[config.mk]
export PLATFORM = asap7
export DESIGN_NAME = alu_result_collector_flat
export DESIGN_NICKNAME = d
export VERILOG_FILES = /design/src/rtl/alu_result_collector_if.sv /design/src/rtl/alu_result_collector.sv /design/src/flat_wrapper.sv
export SDC_FILE = /design/constraint.sdc
export NUM_CORES = 1
export LEC_CHECK = 0
export ABC_CLOCK_PERIOD_IN_PS = 310
export BUFFER_PORTS_ARGS = -buffer_cell BUFx2_ASAP7_75t_R
export CAP_MARGIN = 20
export CORE_MARGIN = 2.5
export CORE_UTILIZATION = 54
export CORNER = TC
export CTS_CLUSTER_DIAMETER = 20
export DETAILED_ROUTE_END_ITERATION = 8
export PLACE_DENSITY = 0.78
export SLEW_MARGIN = 5
export SYNTH_ARGS = -nofsm -noshare
export SYNTH_HDL_FRONTEND = slang
export SYNTH_SLANG_ARGS = --single-unit
[constraint.sdc]
# times in ps, capacitances in fF
create_clock -name clk -period 310 [get_ports clk]
set_clock_uncertainty 10 [all_clocks]
set_input_delay 31 -clock clk [delete_from_list [all_inputs] [get_ports clk]]
set_output_delay 31 -clock clk [all_outputs]
set_load 3 [all_outputs]
[src/rtl/alu_result_collector_if.sv]
// alu_result_collector_if
//   Bundles the issue, ALU-result and output-stream signals of the
//   ALU result collector.
//   master : the surrounding pipeline. It issues operations, supplies the
//            registered ALU result and flags, and consumes collected results.
//   slave  : the collector itself.
//   Signals:
//     issue_valid/issue_tag/issue_ready  operation issue handshake
//     flush                              synchronous discard of all results
//     alu_result/alu_carry/zero/sign     registered ALU outputs
//     out_valid/out_ready                result stream handshake
//     out_tag/out_result/out_flags       head entry ({carry, zero, sign})
//     occupancy                          number of buffered entries
interface alu_result_collector_if #(
    parameter int WIDTH = 32,
    parameter int DEPTH = 4,
    parameter int TAG_W = 4
);
    localparam int OCC_W = $clog2(DEPTH + 1);

    logic              issue_valid;
    logic [TAG_W-1:0]  issue_tag;
    logic              issue_ready;
    logic              flush;
    logic [WIDTH-1:0]  alu_result;
    logic              alu_carry;
    logic              alu_zero;
    logic              alu_sign;
    logic              out_valid;
    logic              out_ready;
    logic [TAG_W-1:0]  out_tag;
    logic [WIDTH-1:0]  out_result;
    logic [2:0]        out_flags;
    logic [OCC_W-1:0]  occupancy;

    modport master (
        output issue_valid, issue_tag, flush,
               alu_result, alu_carry, alu_zero, alu_sign, out_ready,
        input  issue_ready, out_valid, out_tag, out_result, out_flags, occupancy
    );

    modport slave (
        input  issue_valid, issue_tag, flush,
               alu_result, alu_carry, alu_zero, alu_sign, out_ready,
        output issue_ready, out_valid, out_tag, out_result, out_flags, occupancy
    );
endinterface

[src/rtl/alu_result_collector.sv]
// alu_result_collector
//   Tracks operations issued to a fixed-latency registered ALU. When each
//   result emerges, it is paired with that operation's tag. Results are
//   buffered in a small FIFO until a consumer accepts them.
//   Ports:
//     clk  - single clock, rising edge
//     rst  - asynchronous, active-high reset
//     bus  - alu_result_collector_if.slave (issue, ALU result, output stream)
//   Parameters: WIDTH (result width), DEPTH (FIFO entries, power of two),
//               LATENCY (issue edge to capture edge, >= 1), TAG_W (tag width).
module alu_result_collector #(
    parameter int WIDTH   = 32,
    parameter int DEPTH   = 4,
    parameter int LATENCY = 2,
    parameter int TAG_W   = 4
) (
    input logic clk,
    input logic rst,
    alu_result_collector_if.slave bus
);
    localparam int PTR_W = (DEPTH > 1) ? $clog2(DEPTH) : 1;
    localparam int OCC_W = $clog2(DEPTH + 1);
    localparam int CNT_W = $clog2(DEPTH + LATENCY + 1);

    typedef struct packed {
        logic [TAG_W-1:0] tag;
        logic [WIDTH-1:0] result;
        logic [2:0]       flags;
    } entry_t;

    logic [LATENCY-1:0] dl_valid;
    logic [TAG_W-1:0]   dl_tag [LATENCY];
    entry_t             mem [DEPTH];
    entry_t             head;
    logic [PTR_W-1:0]   wr_ptr;
    logic [PTR_W-1:0]   rd_ptr;
    logic [OCC_W-1:0]   occ;
    logic [CNT_W-1:0]   inflight;
    logic               issue_ready_int;
    logic               out_valid_int;
    logic               issue_acc;
    logic               capture;
    logic               pop;

    // Credit: every in-flight operation already owns a FIFO slot. As a
    // result, a capture can never land in a full FIFO. This decision
    // depends only on registers, so it has no path from
    // issue_valid or out_ready.
    always_comb begin
        inflight = '0;
        for (int i = 0; i < LATENCY; i++) begin
            inflight = inflight + CNT_W'(dl_valid[i]);
        end
        issue_ready_int = !rst && ((CNT_W'(occ) + inflight) < CNT_W'(DEPTH));
    end

    // Flush discards the issue, capture and pop that coincide with it.
    always_comb begin
        out_valid_int = (occ != '0);
        issue_acc     = bus.issue_valid && issue_ready_int && !bus.flush;
        capture       = dl_valid[LATENCY-1] && !bus.flush;
        pop           = out_valid_int && bus.out_ready && !bus.flush;
    end

    // Delay line of {valid, tag}. It mirrors the ALU pipeline, so the
    // last stage marks the edge at which alu_result belongs to that tag.
    always_ff @(posedge clk or posedge rst) begin
        if (rst) begin
            dl_valid <= '0;
            for (int i = 0; i < LATENCY; i++) begin
                dl_tag[i] <= '0;
            end
        end else if (bus.flush) begin
            dl_valid <= '0;
        end else begin
            dl_valid[0] <= issue_acc;
            dl_tag[0]   <= bus.issue_tag;
            for (int i = 1; i < LATENCY; i++) begin
                dl_valid[i] <= dl_valid[i-1];
                dl_tag[i]   <= dl_tag[i-1];
            end
        end
    end

    // FIFO bookkeeping. The pointers wrap naturally because DEPTH is a
    // power of two.
    always_ff @(posedge clk or posedge rst) begin
        if (rst) begin
            wr_ptr <= '0;
            rd_ptr <= '0;
            occ    <= '0;
        end else if (bus.flush) begin
            wr_ptr <= '0;
            rd_ptr <= '0;
            occ    <= '0;
        end else begin
            if (capture) begin
                wr_ptr <= wr_ptr + PTR_W'(1);
            end
            if (pop) begin
                rd_ptr <= rd_ptr + PTR_W'(1);
            end
            case ({capture, pop})
                2'b10:   occ <= occ + OCC_W'(1);
                2'b01:   occ <= occ - OCC_W'(1);
                default: occ <= occ;
            endcase
        end
    end

    // Storage has no reset. Outputs are masked while the FIFO is empty,
    // so stale contents are never visible.
    always_ff @(posedge clk) begin
        if (capture) begin
            mem[wr_ptr] <= '{tag:    dl_tag[LATENCY-1],
                             result: bus.alu_result,
                             flags:  {bus.alu_carry, bus.alu_zero, bus.alu_sign}};
        end
    end

    always_comb begin
        head = mem[rd_ptr];
        if (!out_valid_int) begin
            head = '0;
        end
    end

    assign bus.issue_ready = issue_ready_int;
    assign bus.out_valid   = out_valid_int;
    assign bus.out_tag     = head.tag;
    assign bus.out_result  = head.result;
    assign bus.out_flags   = head.flags;
    assign bus.occupancy   = occ;
endmodule

[src/flat_wrapper.sv]
// flat-port wrapper written by rule: the top's interface ports become plain ports
module alu_result_collector_flat 
#(
    parameter int WIDTH   = 32,
    parameter int DEPTH   = 4,
    parameter int LATENCY = 2,
    parameter int TAG_W   = 4
)
  (clk, rst, bus_issue_valid, bus_issue_tag, bus_flush, bus_alu_result, bus_alu_carry, bus_alu_zero, bus_alu_sign, bus_out_ready, bus_issue_ready, bus_out_valid, bus_out_tag, bus_out_result, bus_out_flags, bus_occupancy);
  alu_result_collector_if #(.WIDTH(WIDTH), .DEPTH(DEPTH), .TAG_W(TAG_W)) bus_i ();
  input logic clk;
  input logic rst;
  input wire logic [$bits(bus_i.issue_valid)-1:0] bus_issue_valid;
  input wire logic [$bits(bus_i.issue_tag)-1:0] bus_issue_tag;
  input wire logic [$bits(bus_i.flush)-1:0] bus_flush;
  input wire logic [$bits(bus_i.alu_result)-1:0] bus_alu_result;
  input wire logic [$bits(bus_i.alu_carry)-1:0] bus_alu_carry;
  input wire logic [$bits(bus_i.alu_zero)-1:0] bus_alu_zero;
  input wire logic [$bits(bus_i.alu_sign)-1:0] bus_alu_sign;
  input wire logic [$bits(bus_i.out_ready)-1:0] bus_out_ready;
  output wire logic [$bits(bus_i.issue_ready)-1:0] bus_issue_ready;
  output wire logic [$bits(bus_i.out_valid)-1:0] bus_out_valid;
  output wire logic [$bits(bus_i.out_tag)-1:0] bus_out_tag;
  output wire logic [$bits(bus_i.out_result)-1:0] bus_out_result;
  output wire logic [$bits(bus_i.out_flags)-1:0] bus_out_flags;
  output wire logic [$bits(bus_i.occupancy)-1:0] bus_occupancy;
  assign bus_i.issue_valid = bus_issue_valid;
  assign bus_i.issue_tag = bus_issue_tag;
  assign bus_i.flush = bus_flush;
  assign bus_i.alu_result = bus_alu_result;
  assign bus_i.alu_carry = bus_alu_carry;
  assign bus_i.alu_zero = bus_alu_zero;
  assign bus_i.alu_sign = bus_alu_sign;
  assign bus_i.out_ready = bus_out_ready;
  assign bus_issue_ready = bus_i.issue_ready;
  assign bus_out_valid = bus_i.out_valid;
  assign bus_out_tag = bus_i.out_tag;
  assign bus_out_result = bus_i.out_result;
  assign bus_out_flags = bus_i.out_flags;
  assign bus_occupancy = bus_i.occupancy;
  alu_result_collector #(.WIDTH(WIDTH), .DEPTH(DEPTH), .LATENCY(LATENCY), .TAG_W(TAG_W)) u_core (.clk(clk), .rst(rst), .bus(bus_i));
endmodule
==> flow_summary_export.csv, run 1 <==
group,metric,value,unit
detailed_routing,drcViolationCount,0,
worst_setup_path,r2r_slack,-10,ps
floorplan,rows,53,
clocking,cts.sinks,173,
clocking,cts_htree_levels,4,
global_route,grt_usage,7.34,%
logic_synthesis,ys_top_cells_by_area,"DFFHQNx1 39%, AO21x1 11%, NOR2x1 8.2%",
floorplan,io-pin-count,88,
logic_synthesis,yosysTopAreaCell,"DFFHQNx1",
status,failed_checks,"setup timing",
floorplan,die-width,19.7,um
detailed_routing,m4_length,261,um
worst_setup_path,path_cells,"BUFx6f -> BUFx24 -> NAND2x1 -> OA211x2 -> OA21x2 -> BUFx6f",
status,status,"finished with violations",
detailed_routing,vias,8557,
cells_and_area,final_nets,1210,
clocking,cts_tree,"done",
worst_setup_path,timing.rr.end,"u_core.bus.occupancy[1]",
worst_setup_path,r2r_cells,8,
logic_synthesis,yosysSeqAreaShare,44.6,%
sta,rsz0062_at_grt,"true",
cells_and_area,fin_util,71.4,%
detailed_routing,routed-wl-m3,1230,um
logic_synthesis,ys_seq_elements,173,
global_route,grt_max_degree,47,
power,p_per_area,13600,mW/mm^2
worst_setup_path,cpPeakStageDelay,60,ps
floorplan,start_util,55.6,%
worst_setup_path,crit_required,269,ps
sta,setup_slack,-48.3,ps
detailed_routing,firstDrtPassIters,4,
job,cap_viol_max_count,0,
sta,fmax,2790,MHz
cells_and_area,drive_gt1_share,46.1,%
clocking,clock_latency,85,ps
hold_path,hold_end,"u_core.bus.occupancy[2]",
sta,relSlewSlack,55.3,%
detailed_routing,wl_m2,937,um
cells_and_area,syn_to_final_growth,28.4,%
hold_path,hold_class,"input port to flip-flop",
hold_path,hold_depth,5,
logic_synthesis,syn_area_per_cell,0.130,sq um
placed_design,io_buffers,87,
worst_setup_path,crit_path_top_delay_cell,"DFFASRHQNx1",
placed_design,place_inst,1062,
logic_synthesis,synth_cells,898,
power,vdd_drop_max,4.69,mV
worst_setup_path,cp-start-kind,"flip-flop",
detailed_routing,wire_per_inst,1.96,um
power,p_leak,150,nW
detailed_routing,via_per_inst,6.66,
sta,slew_viol_final,0,
worst_setup_path,cp_data_arrival_time,317,ps
logic_synthesis,syn_area,116,sq um
detailed_routing,drt_iter0_drc,232,
worst_setup_path,path_max_fanout,39,
logic_synthesis,synth_cell_types,34,
sta,min_period,358,ps
sta,finalHoldViolCount,0,
floorplan,core_region_area,209,sq um
floorplan,die_area,387,sq um
cells_and_area,diodes,0,
sta,period_share,116,%
sta,fin_hold_ws,5.23,ps
global_route,grt_pass1_wl,3760,um
sta,setup_violations,43,
worst_setup_path,r2r_start,"u_core.bus.occupancy[0]",
clocking,clock-root-buffer,"BUFx4",
clocking,clk_pin_slew,17,ps
sta,worstMarginPinSlew,143,ps
clocking,cts-buffers-inserted,17,
worst_setup_path,critPathBufInv,3,
placed_design,place_congestion,0.518,
worst_setup_path,critPathCaptureType,"output pin",
detailed_routing,ant_nets,0,
floorplan,die_height,19.7,um
cells_and_area,finalNonFillerCells,1284,
global_route,overflow,0,
clocking,cts_buffer_depth,2,
placed_design,dp_hpwl,1370,um
logic_synthesis,synth_top_area_share,39.1,%
worst_setup_path,cp_top_family,"buffers and inverters",
worst_setup_path,critical_path_class,"flip-flop to output pin",
logic_synthesis,yosys_warnings,1,
worst_setup_path,cpMostUsedCell,"BUFx6f",
global_route,grt_pass1_vias,7833,
hold_path,hold_start,"bus_out_ready",
detailed_routing,wl,2510,um
[how the worst max path moves through the flow]
stage / start / endpoint / cells past startpoint
6_report: u_core.rd_ptr[0] / bus_out_result[20] / 6
5_1_grt: u_core.rd_ptr[0] / bus_out_result[21] / 6
4_1_cts: u_core.rd_ptr[0] / bus_out_result[13] / 6
3_5_place_dp: u_core.bus.occupancy[2] / u_core.bus.occupancy[2] / 5
3_3_place_gp: u_core.bus.occupancy[2] / u_core.bus.occupancy[2] / 5
2_1_floorplan: u_core.bus.occupancy[0] / u_core.bus.occupancy[2] / 8
[metal layers]
layer	GRT usage, %	share of wire (%)
M2	16.2	37
M3	15.1	49
M4	2.14	10
M5	2.17	3.3
M6	0	0
M7	0	0.080
[layout make-up]
class | instances | area, sq um
Inverter | 90 | 3.95
Fill cell | 1008 | 60.0
Clock inverter | 7 | 0.598
Tap cell | 106 | 3.09
Tie cell | 17 | 0.744
Timing Repair Buffer | 301 | 29.4
Multi-Input combinational cell | 565 | 55.1
Clock buffer | 25 | 4.67
Sequential cell | 173 | 51.9
[cells in the mapped netlist, drive strengths merged]
library cell,count
AO221,1
OA21,56
BUF,69
AOI211,1
INV,90
DFFHQN,156
OR3,5
NOR3,1
DFFASRHQN,17
OR4,1
XOR2,1
NAND2,93
AO21,141
OR2,1
NAND3,1
AND4,1
AND2,47
OAI21,2
XNOR2,3
NOR2,111
OA211,79
MAJ,1
TIEHI,1
FA,1
AND3,4
OAI22,1
AOI21,13
[metrics by stage]
stage	worst slack (ps)	power [mW]	cell area, sq um	TNS (ps)
global placement	9.40	1.30	123	0
finish	-48.3	2.04	149	-1590
global route	-52.5	2.09	149	-1901
CTS	-39.8	1.97	144	-1344
detailed placement	6.47	1.31	123	0
floorplan	-15.3	1.22	117	-24.5
[report_power, final]
group / internal [mW] / switching [mW] / leakage, nW / total [mW]
Combinational: 0.386 / 0.255 / 105 / 0.642
Sequential: 0.763 / 0.0653 / 37.9 / 0.828
Clock: 0.316 / 0.251 / 7.53 / 0.567
[worst reg2reg max path: cells and delay by family, from the launching register on]
kind                     cells  stage delay, ps
adder cells (fa/ha/maj)      1              54
AO/OA/AOI/OAI                2              72
flip-flops                   1              62
buffers and inverters        2              51
AND/OR/NAND/NOR              3              66
[cell families after synthesis]
kind of cell | synth area share (%)
and+or+nand+nor | 20.2
DFF | 44.6
AOI/OAI and AO/OA | 25.3
adders and majority gates | 0.288
other | 0.0376
xor gates and xnor gates | 0.551
buffers and inverters | 9.01
[sequential cells by signal (all words and copies together), names as in the netlist]
| name | cells |
|---|---|
| u_core.bus.occupancy | 3 |
| u_core.dl_tag | 8 |
| u_core.dl_valid | 2 |
| u_core.mem | 156 |
| u_core.rd_ptr | 2 |
| u_core.wr_ptr | 2 |
[cell usage in the layout (no fill, tap or decap), types with 2 or more instances in the layout]
cell         netlist  layout
TIEHIx1            1      17
DFFASRHQNx1       17      17
BUFx3             18      26
BUFx8              0       3
NAND2x2            0      17
XNOR2x2            3       3
OA211x2           79      79
NOR2x1           109     109
AND2x2            47      47
AO21x1           141     141
BUFx2             40     213
BUFx16f            0       5
AOI21x1           13      13
INVx1             89      89
BUFx10             0      19
BUFx6f             6      44
OAI21x1            2       2
AND3x1             4       4
OA21x2            56      56
BUFx24             0       3
NAND2x1           93      76
INVx3              0       5
BUFx4f             1       4
NOR2x2             2       2
DFFHQNx1         156     156
OR3x1              4       4
INVx6              0       2
BUFx12f            4       7
[what timing repair did]
| action | 4_1_cts | 5_1_grt |
|---|---|---|
| setup buffers | 5 | 9 |
| gates cloned | 3 | 11 |
| hold buffers | 162 | 0 |
| gates resized for setup | 71 | 43 |
| hold endpoints to repair | 169 | 0 |
| setup endpoints to repair | 41 | 41 |
| pin swaps | 2 | 12 |
No activity file was read; power rests on OpenSTA's default activity.
==> run 2: changes to the inputs <==
- ABC_CLOCK_PERIOD_IN_PS: 310 -> 445
- CORE_UTILIZATION: 54 -> 64
- PLACE_DENSITY: 0.78 -> 0.87
- clock period: 310 -> 445 ps (I/O delays scaled with it)
==> run 2 against run 1 <==
Register-to-register slack improved by 110 ps; sequential power is 30% lower; the run ends with slew limit, setup timing unresolved; die area fell by 12%; highest routed layer is now M5; largest cell class unchanged; final cell count is 9.8% lower; total power decreased by 36%; flip-flop and latch count stayed put; final area decreased by 11%; combinational power fell by 49%; critical path type unchanged; non-clock buffer count shrank 118; sequential share of layout area rose by 4.4 points; core utilization up 3.2 points; clock power fell by 29%.
==> flow_summary_export.csv, run 2 (synthesized netlist as in run 1, its figures left out) <==
group,metric,value,unit
detailed_routing,drcViolationCount,0,
cells_and_area,drive_gt1_share,38.5,%
detailed_routing,firstDrtPassIters,4,
hold_path,hold_class,"input port to async pin",
cells_and_area,syn_to_final_growth,14.0,%
cells_and_area,regMostFlops,"u_core.mem",
worst_setup_path,cp_data_arrival_time,486,ps
placed_design,io_buffers,87,
detailed_routing,ant_nets,0,
floorplan,start_util,65.4,%
worst_setup_path,critical_path_class,"flip-flop to output pin",
floorplan,core_region_area,178,sq um
worst_setup_path,crit_path_top_delay_cell,"NAND2x1",
sta,slew_viol_final,87,
power,switching_power,362,uW
cells_and_area,largest_register_ffs,156,
placed_design,dp_hpwl,1290,um
clocking,cts-buffers-inserted,17,
worst_setup_path,path_max_fanout,128,
power,seqPwrFrac,44.1,%
detailed_routing,vias,7855,
floorplan,rows,49,
detailed_routing,drt_iter0_drc,266,
cells_and_area,fill_cells,914,
sta,rsz0062_at_grt,"false",
sta,setup_violations,25,
power,p_leak,117,nW
worst_setup_path,critPathCaptureType,"output pin",
power,swShare,27.7,%
global_route,grt_pass1_vias,7348,
floorplan,die-width,18.5,um
clocking,clock-root-buffer,"BUFx4",
global_route,overflow,0,
cells_and_area,fin_util,74.6,%
power,vdd_drop_max,3.09,mV
global_route,grt_usage,7.71,%
detailed_routing,via_per_inst,6.78,
clocking,cts.sinks,173,
cells_and_area,regArea,51.9,sq um
global_route,grt_max_degree,129,
sta,setup_slack,-95.2,ps
sta,period_share,121,%
placed_design,place_area,121,sq um
placed_design,place_congestion,0.535,
worst_setup_path,crit_required,391,ps
detailed_routing,wl,2180,um
sta,fmax,1850,MHz
floorplan,die_height,18.5,um
status,status,"finished with violations",
clocking,cts_tree,"done",
power,p_int,947,uW
cells_and_area,final_nets,1092,
cells_and_area,multi_input_area,53.9,sq um
power,combPwrFrac,25.0,%
worst_setup_path,cp_top_family,"simple AND/OR/NAND/NOR gates",
sta,min_period,540,ps
sta,worstMarginPinSlew,454,ps
job,cap_viol_max_count,0,
floorplan,die_area,342,sq um
clocking,clk_pin_slew,17,ps
clocking,cts_buffer_depth,2,
sta,relSlewSlack,-41.8,%
cells_and_area,diodes,0,
detailed_routing,wire_per_inst,1.88,um
worst_setup_path,cp-start-kind,"flip-flop",
worst_setup_path,r2r_slack,103,ps
clocking,clock_latency,84,ps
clocking,cts_htree_levels,4,
worst_setup_path,critPathBufInv,2,
floorplan,io-pin-count,88,
worst_setup_path,cpPeakStageDelay,73,ps
cells_and_area,final_cell_mix,"175 x BUFx2, 156 x DFFHQNx1, 141 x AO21x1, 109 x NOR2x1, 93 x NAND2x1",
cells_and_area,fin_area,133,sq um
worst_setup_path,path_cells,"BUFx10 -> NAND2x1 -> OA211x2 -> OA21x2 -> BUFx2",
power,p_per_area,9870,mW/mm^2
global_route,grt_pass1_wl,3490,um
status,failed_checks,"slew limit, setup timing",
clocking,post-cts-setup-buffers,0,
cells_and_area,layout_commonest_cell,"BUFx2",
power,p_clk_share,30.9,%
sta,finalHoldViolCount,0,
run 2: changes by cell type in the layout (fill, tap and decap cells not counted), sizes merged:
cell  change
BUF     -117
INV       -1
run 2: cell type report:
cell class,instances,area share (%)
clock buffers,26,3.77
clock inverters,6,0.374
inverters,90,2.99
repair buffers,183,10.4
multi-input cells,565,40.6
well taps,98,2.15
flip-flops and latches,173,39.1
tie cells,17,0.560
run 2: stage by stage:
stage / power, mW / cells / hold WS [ps] / setup TNS (ps) / setup slack (ps)
after global routing: 1.34 / 1158 / 0.425 / 0 / 14.1
after floorplan: 0.847 / 914 / 31.1 / 0 / 97.8
after detailed placement: 0.902 / 1040 / 45.0 / 0 / 101
after CTS: 1.31 / 1158 / 0.452 / 0 / 9.31
after global placement: 0.898 / 1040 / 44.5 / 0 / 102
final: 1.31 / 1158 / 3.12 / -1609 / -95.2
run 2: path summary, 6_finish.rpt:
path,cells past startpoint,startpoint,endpoint
hold / removal,3,rst,u_core.dl_tag[4]
setup reg to reg,8,u_core.bus.occupancy[1],u_core.bus.occupancy[2]
hold reg to reg,1,u_core.dl_tag[7],u_core.dl_tag[3]
min in group clk,3,bus_flush,u_core.bus.occupancy[2]
max in group asynchronous,3,rst,u_core.wr_ptr[1]
setup / recovery,5,u_core.rd_ptr[0],bus_out_result[31]
run 2: worst register-to-register path, stage by stage (launching register included):
cell and delay (ps):
DFFASRHQNx1 87, NAND3x1 40, NAND2x1 30, OR3x1 40, FAx1 23, INVx1 19
AND4x1 25, OR3x1 33, AOI21x1 12
run 2: power groups by stage:
stage	clock [mW]	sequential, mW	combinational, mW
finish	0.404	0.578	0.327
global route	0.420	0.581	0.341
CTS	0.406	0.578	0.326
detailed placement	0	0.591	0.311
global placement	0	0.590	0.308
floorplan	0	0.587	0.261
run 2: metal layers:
| metal | up-vias | part of all wire, % | wire [um] | global-route usage, % |
|---|---|---|---|---|
| M1 | 3217 | - | - | - |
| M2 | 4167 | 37 | 815 | 16.4 |
| M3 | 404 | 50 | 1080 | 15.9 |
| M4 | 67 | 9.5 | 207 | 2.61 |
| M5 | 0 | 3.4 | 75 | 2.47 |
| M6 | 0 | 0 | 0 | 0 |
| M7 | - | 0 | 0 | 0 |
run 2: timing repair:
| item | CTS | global route |
|---|---|---|
| endpoints found under the hold margin | 165 | 0 |
| gates resized for setup | 0 | 1 |
| setup endpoints to repair | 0 | 29 |
| hold buffers | 86 | 0 |
